$ cat config.mk
export PLATFORM = ihp-sg13g2
export DESIGN_NAME = uart_cmd_parser
export DESIGN_NICKNAME = d
export VERILOG_FILES = /design/src/rtl/drone_cmd_pkg.sv /design/src/rtl/cmd_timeout_timer.sv /design/src/rtl/uart_cmd_parser.sv
export SDC_FILE = /design/constraint.sdc
export NUM_CORES = 1
export LEC_CHECK = 0
export ABC_AREA = 1
export ABC_CLOCK_PERIOD_IN_PS = 1500
export BUFFER_PORTS_ARGS = -buffer_cell sg13g2_buf_1
export CAP_MARGIN = 30
export CORE_AREA = 20 20 104 107
export CTS_CLUSTER_DIAMETER = 40
export CTS_CLUSTER_SIZE = 7
export DETAILED_ROUTE_END_ITERATION = 8
export DIE_AREA = 0 0 124 127
export PLACE_DENSITY = 0.79
export SETUP_SLACK_MARGIN = 0.3
export SKIP_CTS_REPAIR_TIMING = 1
export SLEW_MARGIN = 20
export SYNTH_ARGS = -nofsm -noshare
export SYNTH_HDL_FRONTEND = slang
export SYNTH_SLANG_ARGS = --single-unit
$ cat constraint.sdc
create_clock -name FCLK_CLK0_0 -period 1.5 [get_ports FCLK_CLK0_0]
set_input_delay 0.375 -clock FCLK_CLK0_0 [delete_from_list [all_inputs] [get_ports FCLK_CLK0_0]]
set_output_delay 0.375 -clock FCLK_CLK0_0 [all_outputs]
set_load 0.05 [all_outputs]
$ cat src/rtl/drone_cmd_pkg.sv
// Shared frame constants, command codes and parser state encoding for the
// ground-station command link; the flight-control block reuses the state type.
package drone_cmd_pkg;

   localparam logic [7:0] START_BYTE  = 8'h0A;
   localparam logic [7:0] STOP_BYTE   = 8'h08;
   localparam logic [7:0] CMD_MAX     = 8'h07;

   localparam logic [7:0] CMD_TAKEOFF = 8'h01;
   localparam logic [7:0] CMD_LAND    = 8'h02;
   localparam logic [7:0] CMD_HOVER   = 8'h03;
   localparam logic [7:0] CMD_FORWARD = 8'h04;
   localparam logic [7:0] CMD_BACK    = 8'h05;
   localparam logic [7:0] CMD_LEFT    = 8'h06;
   localparam logic [7:0] CMD_RIGHT   = 8'h07;

   localparam int unsigned TIMEOUT_CYC = 25000;

   typedef enum logic [1:0] {
      ST_IDLE      = 2'd0,
      ST_WAIT_CMD  = 2'd1,
      ST_WAIT_STOP = 2'd2
   } parser_state_e;

   function automatic logic is_legal_cmd(input logic [7:0] b);
      return (b >= CMD_TAKEOFF) && (b <= CMD_MAX);
   endfunction

   function automatic logic [7:0] sat_inc8(input logic [7:0] v);
      if (v == 8'hFF) begin
         return 8'hFF;
      end else begin
         return v + 8'h01;
      end
   endfunction

endpackage

$ cat src/rtl/cmd_timeout_timer.sv
// Reloadable inter-byte timeout counter; expired_o is high on the last count
// before timeout, and the count returns to zero when disabled or expired.
module cmd_timeout_timer #(
   parameter int unsigned TIMEOUT_CYC = 25000
) (
   input  logic clk_i,
   input  logic rst_ni,
   input  logic enable_i,
   input  logic reload_i,
   output logic expired_o
);

   localparam int unsigned CNT_W = $clog2(TIMEOUT_CYC);
   localparam logic [CNT_W-1:0] LAST_CNT = CNT_W'(TIMEOUT_CYC - 1);

   logic [CNT_W-1:0] cnt_q;
   logic [CNT_W-1:0] cnt_d;

   assign expired_o = (cnt_q == LAST_CNT);

   // Next count: expiry clears too, because the parser drops to IDLE on it.
   always_comb begin
      cnt_d = cnt_q;
      if (reload_i || !enable_i || expired_o) begin
         cnt_d = '0;
      end else begin
         cnt_d = cnt_q + CNT_W'(1);
      end
   end

   // Counter register with synchronous active-low reset.
   always_ff @(posedge clk_i) begin
      if (!rst_ni) begin
         cnt_q <= '0;
      end else begin
         cnt_q <= cnt_d;
      end
   end

endmodule

$ cat src/rtl/uart_cmd_parser.sv
// Validates START/command/STOP frames from the UART receiver and issues
// registered command, frame-error and timeout strobes plus an error count.
module uart_cmd_parser
   import drone_cmd_pkg::*;
(
   input  logic       FCLK_CLK0_0,
   input  logic       FCLK_RESET0_N_0,
   input  logic [7:0] rx_data,
   input  logic       rx_valid,
   output logic       cmd_valid,
   output logic [7:0] cmd_code,
   output logic       frame_err,
   output logic       timeout_err,
   output logic [7:0] err_cnt,
   output logic       busy
);

   parser_state_e state_q, state_d;
   logic [7:0] cmd_buf_q, cmd_code_q, err_cnt_q;
   logic       cmd_valid_q, frame_err_q, timeout_err_q, busy_q;
   logic       cmd_valid_d, frame_err_d, timeout_err_d, load_buf_d;
   logic       timer_en_s, timer_reload_s, timer_expired_s;

   assign timer_en_s     = (state_q != ST_IDLE);
   assign timer_reload_s = rx_valid && (state_q != ST_IDLE);

   cmd_timeout_timer #(.TIMEOUT_CYC(TIMEOUT_CYC)) u_timer (
      .clk_i     (FCLK_CLK0_0),
      .rst_ni    (FCLK_RESET0_N_0),
      .enable_i  (timer_en_s),
      .reload_i  (timer_reload_s),
      .expired_o (timer_expired_s)
   );

   // Frame decision; a byte arriving on the expiry cycle takes priority.
   always_comb begin
      state_d       = state_q;
      cmd_valid_d   = 1'b0;
      frame_err_d   = 1'b0;
      timeout_err_d = 1'b0;
      load_buf_d    = 1'b0;
      if (rx_valid) begin
         case (state_q)
            ST_IDLE: begin
               if (rx_data == START_BYTE) begin
                  state_d = ST_WAIT_CMD;
               end else begin
                  state_d = ST_IDLE;
               end
            end
            ST_WAIT_CMD: begin
               if (rx_data == START_BYTE) begin
                  state_d = ST_WAIT_CMD;
               end else if (is_legal_cmd(rx_data)) begin
                  load_buf_d = 1'b1;
                  state_d    = ST_WAIT_STOP;
               end else begin
                  frame_err_d = 1'b1;
                  state_d     = ST_IDLE;
               end
            end
            ST_WAIT_STOP: begin
               if (rx_data == STOP_BYTE) begin
                  cmd_valid_d = 1'b1;
                  state_d     = ST_IDLE;
               end else if (rx_data == START_BYTE) begin
                  frame_err_d = 1'b1;
                  state_d     = ST_WAIT_CMD;
               end else begin
                  frame_err_d = 1'b1;
                  state_d     = ST_IDLE;
               end
            end
            default: begin
               state_d = ST_IDLE;
            end
         endcase
      end else if (timer_expired_s && (state_q != ST_IDLE)) begin
         timeout_err_d = 1'b1;
         state_d       = ST_IDLE;
      end else begin
         state_d = state_q;
      end
   end

   // State and registered outputs; busy tracks the state being entered.
   always_ff @(posedge FCLK_CLK0_0) begin
      if (!FCLK_RESET0_N_0) begin
         state_q       <= ST_IDLE;
         cmd_buf_q     <= 8'h00;
         cmd_code_q    <= 8'h00;
         err_cnt_q     <= 8'h00;
         cmd_valid_q   <= 1'b0;
         frame_err_q   <= 1'b0;
         timeout_err_q <= 1'b0;
         busy_q        <= 1'b0;
      end else begin
         state_q       <= state_d;
         busy_q        <= (state_d != ST_IDLE);
         cmd_valid_q   <= cmd_valid_d;
         frame_err_q   <= frame_err_d;
         timeout_err_q <= timeout_err_d;
         if (load_buf_d) begin
            cmd_buf_q <= rx_data;
         end
         if (cmd_valid_d) begin
            cmd_code_q <= cmd_buf_q;
         end
         if (frame_err_d || timeout_err_d) begin
            err_cnt_q <= sat_inc8(err_cnt_q);
         end
      end
   end

   assign cmd_valid   = cmd_valid_q;
   assign cmd_code    = cmd_code_q;
   assign frame_err   = frame_err_q;
   assign timeout_err = timeout_err_q;
   assign err_cnt     = err_cnt_q;
   assign busy        = busy_q;

endmodule

$ cat ihp-sg13g2_excerpts/config.mk
# Excerpt of ihp-sg13g2/config.mk
# The design's config.mk overrides what is set with ?=.
export DONT_USE_CELLS += \
sg13g2_lgcp_1 \
sg13g2_sighold \
sg13g2_slgcp_1 \
sg13g2_dfrbp_2
export IO_PLACER_V ?= Metal2
export IO_PLACER_H ?= Metal3
export CORE_MARGIN ?= 17.5
export PLACE_DENSITY ?= 0.65
export MIN_ROUTING_LAYER    ?= Metal2
export MAX_ROUTING_LAYER    ?= Metal5
$ cat ihp-sg13g2_excerpts/tech.lef
# Excerpt of ihp-sg13g2/lef/sg13g2_tech.lef
LAYER Metal2
  TYPE ROUTING ;
  DIRECTION VERTICAL ;
  PITCH 0.48 ;
  WIDTH 0.20 ;
END Metal2
LAYER Metal3
  TYPE ROUTING ;
  DIRECTION HORIZONTAL ;
  PITCH 0.42 ;
  WIDTH 0.20 ;
END Metal3
LAYER Metal4
  TYPE ROUTING ;
  DIRECTION VERTICAL ;
  PITCH 0.48 ;
  WIDTH 0.20 ;
END Metal4
LAYER Metal5
  TYPE ROUTING ;
  DIRECTION HORIZONTAL ;
  PITCH 0.42 ;
  WIDTH 0.20 ;
END Metal5
# Excerpt of ihp-sg13g2/lef/sg13g2_stdcell.lef
SITE CoreSite
  CLASS CORE ;
  SIZE 0.48 BY 3.78 ;
END CoreSite
$ cat ihp-sg13g2_excerpts/setRC.tcl
# Excerpt of ihp-sg13g2/setRC.tcl
# kohm/um and pF/um, for estimates until the routed wires are extracted.
set_layer_rc -layer Metal2 -resistance 2.53519E-03 -capacitance 1.69121E-04
set_layer_rc -layer Metal3 -resistance 1.54329E-03 -capacitance 1.82832E-04
set_layer_rc -layer Metal4 -resistance 6.31424E-04 -capacitance 1.66454E-04
set_layer_rc -layer Metal5 -resistance 6.84051E-04 -capacitance 8.57431E-05
set_wire_rc -signal -resistance 2.07259E-03 -capacitance 1.73072E-04
set_wire_rc -clock -resistance 2.48603E-03 -capacitance 1.44812E-04
$ cat ihp-sg13g2_excerpts/cells.lib
/* Parts of the Liberty data used for synthesis and timing (excerpt, values as in the source).
   Cells: for some kinds of gate, the type with the most instances after synthesis of run 1. Some
   cells of the worst setup path after layout of run 1 are included. Some of that path's arcs have
   their delay table, in full. Other cells, attributes and tables are omitted. */
/* ihp-sg13g2/lib/sg13g2_stdcell_typ_1p20V_25C.lib */
library (sg13g2_stdcell_typ_1p20V_25C) {
  delay_model : table_lookup;
  capacitive_load_unit (1,pf);
  leakage_power_unit : "1pW";
  time_unit : "1ns";
  voltage_unit : "1V";
  input_threshold_pct_fall : 50;
  input_threshold_pct_rise : 50;
  nom_temperature : 25;
  nom_voltage : 1.2;
  output_threshold_pct_fall : 50;
  output_threshold_pct_rise : 50;
  slew_lower_threshold_pct_fall : 20;
  slew_lower_threshold_pct_rise : 20;
  slew_upper_threshold_pct_fall : 80;
  slew_upper_threshold_pct_rise : 80;
  operating_conditions (sg13g2_stdcell_typ_1p20V_25C) {
    process : 1;
    temperature : 25;
    voltage : 1.2;
  }
  lu_table_template (TIMING_DELAY_7x7ds1) {
    variable_1 : input_net_transition;
    variable_2 : total_output_net_capacitance;
  }
  cell (sg13g2_dfrbpq_1) {
    area : 48.9888;
    cell_leakage_power : 510.516;
    pin (Q) {
      direction : "output";
      function : "IQ";
      max_capacitance : 0.3;
    }
    pin (CLK) {
      direction : "input";
      capacitance : 0.00276968;
    }
    pin (D) {
      direction : "input";
      capacitance : 0.00141962;
    }
    pin (RESET_B) {
      direction : "input";
      capacitance : 0.00508666;
    }
    ff (IQ,IQN) {
      clear : "RESET_B'";
      clocked_on : "CLK";
      next_state : "D";
    }
  }
  cell (sg13g2_dfrbpq_2) {
    area : 50.8032;
    pin (Q) {
      direction : "output";
      function : "IQ";
      max_capacitance : 0.6;
      timing () {
        related_pin : "CLK";
        timing_sense : non_unate;
        timing_type : rising_edge;
        cell_rise (TIMING_DELAY_7x7ds1) {
          index_1 ("0.0186, 0.0966, 0.174, 0.3294, 0.6408, 1.263, 2.5074");
          index_2 ("0.001, 0.0468, 0.078, 0.1296, 0.216, 0.36, 0.6");
          values ( \
            "0.167479, 0.239245, 0.282804, 0.354412, 0.474129, 0.673521, 1.006", \
            "0.205028, 0.276785, 0.320311, 0.392013, 0.511729, 0.711206, 1.04357", \
            "0.230715, 0.302456, 0.345941, 0.417511, 0.537241, 0.736556, 1.0695", \
            "0.269105, 0.340814, 0.384362, 0.455974, 0.575667, 0.774967, 1.10725", \
            "0.3243, 0.396061, 0.439583, 0.511148, 0.630938, 0.830225, 1.16242", \
            "0.400433, 0.47233, 0.515871, 0.587529, 0.707205, 0.906748, 1.23883", \
            "0.502744, 0.575123, 0.618683, 0.690349, 0.810033, 1.00941, 1.34157" \
          );
        }
      }
    }
    pin (CLK) {
      direction : "input";
      capacitance : 0.00277906;
    }
    pin (D) {
      direction : "input";
      capacitance : 0.00142328;
    }
    pin (RESET_B) {
      direction : "input";
      capacitance : 0.00513072;
    }
    ff (IQ,IQN) {
      clear : "RESET_B'";
      clocked_on : "CLK";
      next_state : "D";
    }
  }
  cell (sg13g2_inv_1) {
    area : 5.4432;
    cell_leakage_power : 63.0032;
    pin (Y) {
      direction : "output";
      function : "!(A)";
      max_capacitance : 0.3;
    }
    pin (A) {
      direction : "input";
      capacitance : 0.00286745;
    }
  }
  cell (sg13g2_nand2_2) {
    area : 10.8864;
    pin (Y) {
      direction : "output";
      function : "!(A*B)";
      max_capacitance : 0.6;
      timing () {
        related_pin : "B";
        timing_sense : negative_unate;
        timing_type : combinational;
        cell_fall (TIMING_DELAY_7x7ds1) {
          index_1 ("0.0186, 0.0966, 0.174, 0.3294, 0.6408, 1.263, 2.5074");
          index_2 ("0.001, 0.0468, 0.078, 0.1296, 0.216, 0.36, 0.6");
          values ( \
            "0.0335398, 0.133185, 0.199677, 0.309473, 0.493418, 0.799786, 1.31017", \
            "0.0573555, 0.170153, 0.237361, 0.347459, 0.53152, 0.838136, 1.34871", \
            "0.0707263, 0.201703, 0.271956, 0.383336, 0.567648, 0.874229, 1.38559", \
            "0.0874377, 0.253501, 0.332187, 0.450887, 0.638709, 0.946017, 1.45676", \
            "0.109149, 0.33448, 0.431088, 0.567201, 0.771483, 1.08904, 1.60204", \
            "0.141235, 0.454795, 0.580609, 0.752435, 0.993675, 1.34648, 1.8855", \
            "0.190172, 0.620193, 0.797667, 1.02807, 1.33693, 1.76615, 2.37824" \
          );
        }
      }
    }
    pin (A) {
      direction : "input";
      capacitance : 0.00559162;
    }
    pin (B) {
      direction : "input";
      capacitance : 0.00571313;
    }
  }
  cell (sg13g2_nor2_1) {
    area : 7.2576;
    cell_leakage_power : 82.9235;
    pin (Y) {
      direction : "output";
      function : "!(A+B)";
      max_capacitance : 0.3;
    }
    pin (A) {
      direction : "input";
      capacitance : 0.00304068;
    }
    pin (B) {
      direction : "input";
      capacitance : 0.00291906;
    }
  }
  cell (sg13g2_nor2b_1) {
    area : 9.072;
    pin (Y) {
      direction : "output";
      function : "!(A+!B_N)";
      max_capacitance : 0.3;
      timing () {
        related_pin : "A";
        timing_sense : negative_unate;
        timing_type : combinational;
        cell_rise (TIMING_DELAY_7x7ds1) {
          index_1 ("0.0186, 0.0966, 0.174, 0.3294, 0.6408, 1.263, 2.5074");
          index_2 ("0.001, 0.0234, 0.039, 0.0648, 0.108, 0.18, 0.3");
          values ( \
            "0.035322, 0.168088, 0.258256, 0.406608, 0.655046, 1.06863, 1.75833", \
            "0.0582541, 0.20336, 0.293643, 0.442558, 0.691437, 1.1055, 1.79641", \
            "0.0706163, 0.236802, 0.328509, 0.477004, 0.725775, 1.13966, 1.83025", \
            "0.0874777, 0.29499, 0.396034, 0.549591, 0.798989, 1.21307, 1.90281", \
            "0.110197, 0.382883, 0.507566, 0.682776, 0.945476, 1.363, 2.05223", \
            "0.139934, 0.503086, 0.664438, 0.88547, 1.19399, 1.64713, 2.34657", \
            "0.178388, 0.659803, 0.878622, 1.17002, 1.56731, 2.11396, 2.89765" \
          );
        }
      }
    }
    pin (A) {
      direction : "input";
      capacitance : 0.00292348;
    }
    pin (B_N) {
      direction : "input";
      capacitance : 0.00226593;
    }
  }
}
Use of the excerpt's cells after synthesis of run 1
instances and area
  cell type                      number  area of all instances (um2)
  dfrbpq_1                       45      2204.5
  inv_1                          39      212.3
  nor2_1                         33      239.5
  nor2b_1                        4       36.3
  nand2_2                        3       32.7
  types not in the excerpt (18)  113     1077.7
  total                          237     3802.9

Slew, load and delay along the final worst setup path of run 1
Loads are pin plus wire capacitance. Wire resistance can move a delay away from a plain table lookup.

start of the path
  kind = register to register
  launch clock arrival = 0.2272 ns

arc by arc
  cell type  pins      edges         input wire delay (ns)  input slew (ns)  fanout  load (pF)  cell delay (ns)  output arrival (ns)
  dfrbpq_2   CLK to Q  rise to rise  0.0000                 0.0425           2       0.0123     0.1966           0.4237
  nand2_2    B to Y    rise to fall  0.0002                 0.0386           3       0.0147     0.0704           0.4943
  nor3_2     B to Y    fall to rise  0.0001                 0.0569           2       0.0100     0.1175           0.6120
  nand4_1    C to Y    rise to fall  0.0001                 0.0983           2       0.0091     0.1712           0.7832
  nor3_2     C to Y    fall to rise  0.0000                 0.1389           2       0.0069     0.1060           0.8892
  nand3_1    A to Y    rise to fall  0.0000                 0.0951           2       0.0094     0.1244           1.0137
  nor3_2     B to Y    fall to rise  0.0001                 0.1069           4       0.0169     0.1642           1.1780
  buf_1      A to X    rise to rise  0.0001                 0.1412           1       0.0043     0.1048           1.2829
  o21ai_1    A2 to Y   rise to fall  0.0000                 0.0318           1       0.0035     0.0540           1.3369
  nor2b_1    A to Y    fall to rise  0.0000                 0.0468           1       0.0018     0.0486           1.3855

end of the path
  arrival time = 1.3855 ns
  required time = 1.6178 ns
  setup slack = 0.2323 ns

==> flow_summary.json, run 1 <==
{
  "pre_cts_ws_ps": 48.77,
  "wire_per_inst_um": 17.68,
  "drv_fanout": 0,
  "routed_wl_um": 6278,
  "vias": 1767,
  "routed_via_density": 4.977,
  "drive_gt1_frac": 0.1718,
  "worstSetupPathType": "register to register",
  "grt_max_degree": 9,
  "startpoint": "u_timer.cnt_q[1]",
  "cp-end-kind": "register",
  "initial_core_util": 0.5475,
  "syn-cell-area_um2": 3803,
  "period_needed_ps": 1268,
  "worst_slew_pin_slew_ps": 230.1,
  "port_buffers": 30,
  "drv_slew": 0,
  "min_from": "u_timer.cnt_q[0]",
  "synth_ff_type": "dfrbpq_1",
  "area_delta_synth_final_pct": 29.29,
  "timing.final.crit_share": 0.8451,
  "die_x_um": 124,
  "crit_fanout": 4,
  "rows": 22,
  "synth.area.top_cells": "dfrbpq_1 58%, nor2_1 6.3%, inv_1 5.6%, a21oi_1 5.0%, nor3_1 4.5%",
  "netlist_instances": 237,
  "setup_viol": 0,
  "netlist.area_leader.share": 0.5797,
  "cts.htree.levels": 3,
  "powerDensity_nw_per_um2": 443.4,
  "grt_pass1_wl_um": 9338,
  "grt_use_total": 0.05344,
  "place_congestion": 0.4771,
  "clock_path_buffers": 2,
  "cts_buffers": 9,
  "ys_seq_area_frac": 0.5797,
  "start_kind": "register",
  "n_antenna_cell": 0,
  "hp-class": "register to register",
  "relSlewSlack": 0.9082,
  "arrival_ps": 1390,
  "grt_pass1_vias": 1632,
  "die_y_um": 127,
  "hold_viol": 0,
  "ant_nets": 0,
  "fill_cells": 332,
  "antenna_found_initial": 0,
  "utilization": 0.7079,
  "ios": 31,
  "drtIter0Drc": 116,
  "layout.nets": 362,
  "syn_avg_cell_area_um2": 16.05,
  "finalWorstSetupSlack_ps": 232.3,
  "synth.largest_area_cell": "dfrbpq_1",
  "clock_latency_ps": 230,
  "hpwl_um": 4506,
  "synth_cell_types": 23,
  "ys_ff_latch": 45,
  "grt_setup_unrepaired": "true",
  "status": "completed",
  "finClkSkew_ps": 6.695,
  "r2r-start": "u_timer.cnt_q[1]",
  "die_area_um2": 15750,
  "maxCapViolations": 0,
  "cts-root-buf": "buf_4",
  "core_area_um2": 6946,
  "grt_overflow": 0,
  "p_leak_uw": 0.1487,
  "synth_common_cells": "45 x dfrbpq_1, 39 x inv_1, 33 x nor2_1",
  "numClockSinks": 45,
  "yosysWarnings": 1,
  "taps": 0,
  "cts.clk_slew.worst_paths_ps": 50,
  "cts_tree": "done",
  "crit_required_ps": 1620,
  "tns_ps": 0,
  "drc": 0,
  "synth.most_common_cell": "dfrbpq_1",
  "max_freq_ghz": 0.7888,
  "vdd_drop_max_mv": 5.656,
  "dr.pass1.iters": 4
}
-- stage by stage --
step / power, uW / instances / cell area, um^2 / hold WS, ps
2_1_floorplan: 1665 / 281 / 4168 / 247.0
3_3_place_gp: 1676 / 319 / 4443 / 253.2
3_5_place_dp: 1677 / 319 / 4443 / 256.2
4_1_cts: 2185 / 334 / 4612 / 269.3
5_1_grt: 2245 / 355 / 4917 / 279.3
6_report: 2180 / 355 / 4917 / 266.1
-- power by group --
group / total (uW) / internal (uW) / switching (uW)
Clock: 514 / 249 / 265
Combinational: 47.8 / 15.9 / 31.9
Sequential: 1620 / 1620 / 0.0443
Total: 2180 / 1880 / 297
-- cells by family (layout without fill, tap and decap cells) --
| family | count (synthesis) | in the layout | share of synthesized area |
|---|---|---|---|
| flops | 45 | 45 | 0.5797 |
| buf+inv | 45 | 119 | 0.06727 |
| other cells | 1 | 45 | 0.001908 |
| simple gates | 100 | 100 | 0.2338 |
| xor+xnor | 5 | 5 | 0.01908 |
| compound gates | 41 | 41 | 0.09827 |
-- worst max-delay path: stages (launching register included) --
cell	delay [ps]
dfrbpq_2	200
nand2_2	70
nor3_2	120
nand4_1	170
nor3_2	110
nand3_1	120
nor3_2	160
buf_1	100
o21ai_1	50
nor2b_1	50
-- sequential cells by signal (all words and copies together), names as in the netlist --
| name | flops |
|---|---|
| u_timer.cnt_q | 15 |
| cmd_buf_q | 8 |
| cmd_code | 8 |
| err_cnt | 8 |
| state_q | 2 |
| busy | 1 |
| cmd_valid | 1 |
| frame_err | 1 |
| timeout_err | 1 |
-- final timing paths --
check / slack (ps) / end / cells after the start
worst max-delay path: 230 / u_timer.cnt_q[13] / 9
worst min-delay path: 270 / u_timer.cnt_q[0] / 1
worst max register to register: 230 / u_timer.cnt_q[13] / 9
worst min register to register: 270 / u_timer.cnt_q[0] / 1
-- cell type report --
cell class                 instances  area (um^2)  share of cell area
timing repair buffer              65        533.4              0.1085
sequential                        45         2219              0.4513
clock buffer                      12        152.4             0.03100
multi-input combinational        146         1444              0.2937
inverter                          39        225.0             0.04576
tie                               45        326.6             0.06642
clock inverter                     3        16.33            0.003321
-- cell usage in the layout (no fill, tap or decap), types with 2 or more instances in the layout --
| cell | netlist | routed |
|---|---|---|
| buf_1 | 6 | 62 |
| tiehi | 1 | 45 |
| inv_1 | 39 | 37 |
| dfrbpq_1 | 45 | 37 |
| nor2_1 | 33 | 25 |
| o21ai_1 | 19 | 19 |
| a21oi_1 | 21 | 19 |
| nor3_1 | 19 | 17 |
| nand2_2 | 3 | 13 |
| buf_4 | 0 | 9 |
| nor2_2 | 0 | 8 |
| dfrbpq_2 | 0 | 8 |
| nand2_1 | 17 | 7 |
| nand4_1 | 6 | 6 |
| nor3_2 | 3 | 5 |
| and3_1 | 5 | 5 |
| inv_2 | 0 | 4 |
| buf_2 | 0 | 4 |
| nand3_1 | 3 | 3 |
| nor2b_2 | 1 | 3 |
| xnor2_1 | 3 | 3 |
| nor2b_1 | 4 | 2 |
| nand2b_1 | 2 | 2 |
| a21oi_2 | 0 | 2 |
| xor2_1 | 2 | 2 |
-- routing by layer --
layer	routed length [um]	global-route usage
Metal5	0	0
Metal4	141	0
Metal3	2307	0.07624
Metal2	3829	0.1478
Note: power is estimated with default switching activity, not from simulation.
==> run 2, diff against run 1 <==
--- a/config.mk
+++ b/config.mk
@@ -5,8 +5,8 @@
 export SDC_FILE = /design/constraint.sdc
 export NUM_CORES = 1
 export LEC_CHECK = 0
-export ABC_AREA = 1
-export ABC_CLOCK_PERIOD_IN_PS = 1500
+export ABC_AREA = 0
+export ABC_CLOCK_PERIOD_IN_PS = 1200
 export BUFFER_PORTS_ARGS = -buffer_cell sg13g2_buf_1
 export CAP_MARGIN = 30
 export CORE_AREA = 20 20 104 107
@@ -14,7 +14,7 @@
 export CTS_CLUSTER_SIZE = 7
 export DETAILED_ROUTE_END_ITERATION = 8
 export DIE_AREA = 0 0 124 127
-export PLACE_DENSITY = 0.79
+export PLACE_DENSITY = 0.8
 export SETUP_SLACK_MARGIN = 0.3
 export SKIP_CTS_REPAIR_TIMING = 1
 export SLEW_MARGIN = 20
==> constraint.sdc (replaced) <==
create_clock -name FCLK_CLK0_0 -period 1.2 [get_ports FCLK_CLK0_0]
set_input_delay 0.3 -clock FCLK_CLK0_0 [delete_from_list [all_inputs] [get_ports FCLK_CLK0_0]]
set_output_delay 0.3 -clock FCLK_CLK0_0 [all_outputs]
set_load 0.05 [all_outputs]
==> run 2 against run 1 <==
  * Synthesized cell count fell by 6.3%
  * Worst hold slack better by 25 ps
  * The flow now finishes with violations (setup timing)
  * First-iteration DRC count increased by 50%
  * Count of clock-buffer cells in the layout is 1 higher
  * Clock power increased by 29%
  * Routed wire length grew 37%
  * Clock skew increased by 1.6 ps
  * Critical endpoint is now err_cnt[0]
==> flow_summary.json, run 2 <==
{
  "worstReg2RegEnd": "err_cnt[0]",
  "drv_fanout": 0,
  "routed_via_density": 5.671,
  "top_register": "u_timer.cnt_q",
  "final_cell_mix": "59 x buf_1, 45 x tiehi, 27 x dfrbpq_1",
  "drc": 0,
  "syn_avg_cell_area_um2": 17.65,
  "vdd_drop_max_mv": 3.713,
  "path_buf_inv": 1,
  "layout.cells.non_filler": 374,
  "synth_cell_types": 28,
  "relSlewSlack": 0.9173,
  "clock_latency_ps": 230,
  "final_common_cell": "buf_1",
  "die_area_um2": 15750,
  "drv_slew": 0,
  "wl_metal4_um": 878,
  "violations": "setup timing",
  "hp-class": "register to register",
  "wl_metal3_um": 3107,
  "drive_gt1_frac": 0.3155,
  "vias": 2121,
  "place_congestion": 0.5000,
  "period_needed_ps": 1218,
  "synth_common_cells": "45 x dfrbpq_1, 26 x nor2_1, 24 x nand2_1",
  "timing.final.crit_share": 1.015,
  "numClockSinks": 45,
  "grt_pass1_vias": 1863,
  "wl_metal2_um": 4565,
  "synth.largest_area_cell": "dfrbpq_1",
  "critPathTopFamily": "simple AND/OR/NAND/NOR gates",
  "grt_overflow": 0,
  "netlist.area_leader.share": 0.5628,
  "whs_path_depth": 1,
  "total_power_uw": 2757,
  "cpMostUsedCell": "and3_1",
  "die_x_um": 124,
  "setup_viol": 2,
  "grt_use_total": 0.06236,
  "max_freq_ghz": 0.8212,
  "crit_chain": "and3_1 > and3_1 > nand4_1 > buf_2 > and2_1 > a221oi_1",
  "cts.htree.levels": 3,
  "finalWorstSetupSlack_ps": -17.74,
  "rows": 22,
  "placed_cells": 328,
  "critical-path-max-stage-delay_ps": 220,
  "layout.nets": 380,
  "ant_nets": 0,
  "ys_seq_area_frac": 0.5628,
  "synth.most_common_cell": "dfrbpq_1",
  "core_area_um2": 6946,
  "cts_buffers": 9,
  "hpwl_um": 5310,
  "initial_core_util": 0.5640,
  "synth_ff_type": "dfrbpq_1",
  "n_antenna_cell": 0,
  "worst_slew_pin_slew_ps": 207.4,
  "synth.area.top_cells": "dfrbpq_1 56%, a21oi_1 5.1%, nor2_1 4.8%, nand2_1 4.4%, xor2_1 3.3%",
  "cts-root-buf": "buf_4",
  "status": "finished with violations",
  "worstSetupPathType": "register to register",
  "largest_reg_flops": 15,
  "r2r-start": "err_cnt[0]",
  "taps": 0,
  "cp-end-kind": "register",
  "powerDensity_nw_per_um2": 485.8,
  "area_delta_synth_final_pct": 44.88,
  "holdPathEnd": "cmd_buf_q[7]",
  "drtIter0Drc": 174,
  "die_y_um": 127,
  "wire_per_inst_um": 22.93,
  "arrival_ps": 1300,
  "ys_ff_latch": 45,
  "routed_wl_um": 8576,
  "maxCapViolations": 0,
  "r2r_cells": 6,
  "syn-cell-area_um2": 3917,
  "start_kind": "register",
  "grt_max_degree": 9,
  "antenna_found_initial": 0,
  "grt_setup_unrepaired": "true",
  "crit_fanout": 6,
  "r2r_slack_ps": -20,
  "p_leak_uw": 0.1237,
  "finClkSkew_ps": 8.342,
  "yosysWarnings": 1,
  "cts_tree": "done",
  "netlist_instances": 222,
  "min_from": "cmd_buf_q[7]",
  "clock_path_buffers": 2,
  "dr.pass1.iters": 5,
  "ios": 31,
  "grt_pass1_wl_um": 11110,
  "cp_slowest_cell": "dfrbpq_2",
  "crit_required_ps": 1280,
  "pre_cts_ws_ps": -194.4,
  "hold_viol": 0,
  "cts.clk_slew.worst_paths_ps": 40,
  "port_buffers": 30
}
run 2: cell types whose count changed in the layout (fill, tap and decap cells not counted), sizes merged, moves of 7 or more:
cell,change
nor3,-18
inv,-31
nor2,-7
nand2b,+10
o21ai,-13
xor2,+7
and2,+11
buf,+34
run 2: logic make-up after synthesis:
family,share of synthesized area
buf+inv,0.02409
simple gates,0.2561
flops,0.5628
other cells,0.001853
mux,0.01390
xor+xnor,0.05188
compound gates,0.08938
run 2: final cells by class:
cell class / instances / area [um^2]
sequential: 45 / 2237
clock inverter: 3 / 16.33
multi-input combinational: 162 / 1794
fill: 256 / 1270
timing repair buffer: 98 / 1098
tie: 45 / 326.6
clock buffer: 13 / 159.7
inverter: 8 / 43.55
run 2: how the worst max path moves through the flow:
| stage | start | end | slack (ps) | cells past startpoint |
|---|---|---|---|---|
| 2_1_floorplan | err_cnt[0] | err_cnt[0] | 20 | 5 |
| 5_1_grt | err_cnt[2] | err_cnt[0] | -110 | 6 |
| 4_1_cts | state_q[1] | err_cnt[4] | -60 | 5 |
| 3_5_place_dp | rx_data[0] | err_cnt[4] | -190 | 6 |
| 6_report | err_cnt[0] | err_cnt[0] | -20 | 6 |
| 3_3_place_gp | rx_data[4] | err_cnt[0] | -170 | 6 |
run 2: power by group:
part	total, uW	switching, uW	internal [uW]
Clock	662	341	321
Sequential	2020	0.0802	2020
Combinational	71.7	52.7	19.0
Total	2760	394	2360
run 2: worst register-to-register path, delay by kind of cell, from the launching register on:
kind	cells	stage delay (ps)
buffers and inverters	1	150
AOI/OAI and AO/OA	1	150
and+or+nand+nor	4	560
DFF	1	220
run 2: metal layers:
layer,vias up,part of all wire,GRT usage
Metal3,142,0.36,0.08761
Metal1,1051,-,-
Metal5,-,0.0030,0
Metal2,922,0.53,0.1743
Metal4,6,0.10,0
run 2: stage by stage:
stage	utilization	cell area, um^2	hold WS [ps]	TNS [ps]
after global routing	0.8171	5675	300.3	-590.4
after CTS	0.7160	4973	282.6	-145.6
after global placement	0.6907	4797	265.4	-1548
final	0.8171	5675	291.2	-23.04
after floorplan	-	4349	254.5	0
after detailed placement	0.6907	4797	268.9	-2000
==> run 3, diff against run 2 <==
--- a/config.mk
+++ b/config.mk
@@ -9,15 +9,16 @@
 export ABC_CLOCK_PERIOD_IN_PS = 1200
 export BUFFER_PORTS_ARGS = -buffer_cell sg13g2_buf_1
 export CAP_MARGIN = 30
-export CORE_AREA = 20 20 104 107
+export CORE_AREA = 20 20 106 109
 export CTS_CLUSTER_DIAMETER = 40
 export CTS_CLUSTER_SIZE = 7
 export DETAILED_ROUTE_END_ITERATION = 8
-export DIE_AREA = 0 0 124 127
-export PLACE_DENSITY = 0.8
+export DIE_AREA = 0 0 126 129
+export PLACE_DENSITY = 0.79
 export SETUP_SLACK_MARGIN = 0.3
 export SKIP_CTS_REPAIR_TIMING = 1
 export SLEW_MARGIN = 20
 export SYNTH_ARGS = -nofsm -noshare
 export SYNTH_HDL_FRONTEND = slang
+export SYNTH_HIERARCHICAL = 1
 export SYNTH_SLANG_ARGS = --single-unit
==> run 3 against run 2 <==
  * The flow still finishes with violations (setup timing)
  * Register-to-register slack lost 140 ps
  * Worst setup slack lost 140 ps
  * Clock skew shrank 1.7 ps
  * Global-route usage shrank 0.15 points
  * Power grew 0.51%
  * Sequential share of layout area shrank 1.3 points
  * Non-clock buffer count grew 2
  * Fmax shrank 11%
  * Clock power grew 1%
==> flow_summary.json, run 3 <==
{
  "ys_seq_area_frac": 0.5466,
  "hpwl_um": 5350,
  "yosysWarnings": 4,
  "crit_required_ps": 1300,
  "clock_latency_ps": 230,
  "final_cell_mix": "57 x buf_1, 45 x tiehi, 29 x dfrbpq_1",
  "tns_ps": -1008,
  "vdd_drop_max_mv": 4.915,
  "wire_per_inst_um": 20.31,
  "largest_reg_flops": 15,
  "period_needed_ps": 1362,
  "netlist.area_leader.share": 0.5466,
  "violations": "setup timing",
  "cp_slowest_cell": "dfrbpq_2",
  "synth_comb_area_leader": "simple AND/OR/NAND/NOR gates",
  "worstReg2RegEnd": "err_cnt[7]",
  "n_antenna_cell": 0,
  "r2r-start": "u_timer/cnt_q[1]",
  "relSlewSlack": 0.8956,
  "worst_slew_pin_slew_ps": 261.8,
  "grt_pass1_wl_um": 10920,
  "netlist_instances": 239,
  "start_kind": "register",
  "synth_common_cells": "45 x dfrbpq_1, 28 x nand2_1, 27 x nor2_1",
  "top_register": "u_timer/cnt_q",
  "crit_fanout": 8,
  "synth-simple-area-share": 0.2740,
  "grt_overflow": 0,
  "grt_use_total": 0.06088,
  "core_area_um2": 7105,
  "synth_ff_type": "dfrbpq_1",
  "antenna_found_initial": 0,
  "synth_compound_area_frac": 0.08186,
  "rows": 22,
  "area_delta_synth_final_pct": 45.34,
  "worstSetupPathType": "register to register",
  "die_x_um": 126,
  "critPathTopFamily": "simple AND/OR/NAND/NOR gates",
  "powerDensity_nw_per_um2": 472.7,
  "synth.area.top_cells": "dfrbpq_1 55%, nand2_1 5.0%, nor2_1 4.9%, a21oi_1 4.5%, xnor2_1 3.2%",
  "r2r_slack_ps": -160,
  "cpMostUsedCell": "nor2_2",
  "routed_wl_um": 7943,
  "muxShareOfSynthArea": 0.004498,
  "final_common_cell": "buf_1",
  "ys_ff_latch": 45,
  "grt_setup_unrepaired": "true",
  "finClkSkew_ps": 6.606,
  "drv_slew": 0,
  "drive_gt1_frac": 0.2992,
  "cts.clk_slew.worst_paths_ps": 50,
  "cp-end-kind": "register",
  "arrival_ps": 1460,
  "hold_viol": 0,
  "max_freq_ghz": 0.7345,
  "synth.most_common_cell": "dfrbpq_1",
  "place_congestion": 0.5017,
  "synth_cell_types": 33,
  "status": "finished with violations",
  "timing.final.crit_share": 1.135,
  "regArea_um2": 2234,
  "vias": 2051,
  "taps": 0,
  "numClockSinks": 45,
  "path_buf_inv": 1,
  "synth-xor-area-share": 0.04678,
  "cts.htree.levels": 3,
  "dr.pass1.iters": 4,
  "cts_buffers": 9,
  "drc": 0,
  "cts_tree": "done",
  "crit_cells": 9,
  "drv_fanout": 0,
  "p_leak_uw": 0.1226,
  "holdWs_ps": 267.2,
  "syn-cell-area_um2": 4033,
  "initial_core_util": 0.5677,
  "grt_max_degree": 9,
  "die_area_um2": 16250,
  "hp-class": "input pin to register",
  "critical-path-max-stage-delay_ps": 190,
  "cp-endpoint": "err_cnt[7]",
  "cts-root-buf": "buf_4",
  "crit_chain": "and3_1 > nand4_1 > nor2_2 > nor2_2 > nor3_2 > a221oi_1 > buf_8 > nand3b_1 > o21ai_1",
  "startpoint": "u_timer/cnt_q[1]",
  "r2r_cells": 9,
  "die_y_um": 129,
  "grt_pass1_vias": 1857,
  "multiInputGateArea_um2": 1822,
  "ios": 31,
  "port_buffers": 30,
  "fill_cells": 278,
  "synth.largest_area_cell": "dfrbpq_1",
  "layout.nets": 397,
  "routed_via_density": 5.246,
  "setup_viol": 8,
  "clock_path_buffers": 2,
  "finalWorstSetupSlack_ps": -161.5,
  "syn_avg_cell_area_um2": 16.88,
  "ant_nets": 0,
  "drtIter0Drc": 97,
  "maxCapViolations": 0
}
-- run 3: changes by cell type in the layout (fill, tap and decap cells not counted), moves of 4 or more --
cell / delta
xor2_1: -5
xnor2_1: +4
a21oi_2: -5
buf_8: +5
nand2_1: +7
inv_1: +9
-- run 3: worst register-to-register path, stage delays in order, from the launching register on --
cell      delay [ps]
dfrbpq_2         190
and3_1           140
nand4_1          140
nor2_2           110
nor2_2            70
nor3_2            80
a221oi_1         130
buf_8            120
nand3b_1         140
o21ai_1          110
-- run 3: per-stage QoR --
step | instances | util | cell area (um^2) | worst slack, ps | power [uW]
floorplan | 282 | - | 4465 | -81.45 | 2082
global placement | 360 | 0.7173 | 5097 | -133.8 | 2112
detailed placement | 360 | 0.7173 | 5097 | -218.6 | 2114
CTS | 376 | 0.7421 | 5273 | -175.1 | 2772
global route | 391 | 0.8251 | 5862 | -297.6 | 2851
finish | 391 | 0.8251 | 5862 | -161.5 | 2771
-- run 3: final cells by class --
class,count,share of cell area
Sequential cell,45,0.3810
Multi-Input combinational cell,168,0.3107
Timing Repair Buffer,100,0.2067
Tie cell,45,0.05571
Clock buffer,13,0.02724
Inverter,17,0.01578
Clock inverter,3,0.002786
-- run 3: worst min-delay path by stage --
stage,end,cells after the start,start,slack [ps]
6_report,cmd_buf_q[2],3,rx_data[2],270
5_1_grt,cmd_buf_q[2],3,rx_data[2],250
4_1_cts,cmd_buf_q[3],1,cmd_buf_q[3],290
3_5_place_dp,cmd_buf_q[5],1,cmd_buf_q[5],280
3_3_place_gp,cmd_buf_q[6],1,cmd_buf_q[6],270
2_1_floorplan,cmd_buf_q[6],1,cmd_buf_q[6],250
-- run 3: cells by family after synthesis --
logic type,Yosys count
buf+inv,24
mux,1
flops,45
other cells,2
compound gates,34
simple gates,120
xor+xnor,13
-- run 3: report_power, final --
part / switching, uW / internal [uW]
registers: 0.111 / 2020
logic: 54.8 / 24.3
clock network: 348 / 321
total: 403 / 2370
-- run 3: layer usage --
layer   wire length (um)  track usage
Metal4               346            0
Metal5                 0            0
Metal2              4666       0.1671
Metal3              2930      0.08769
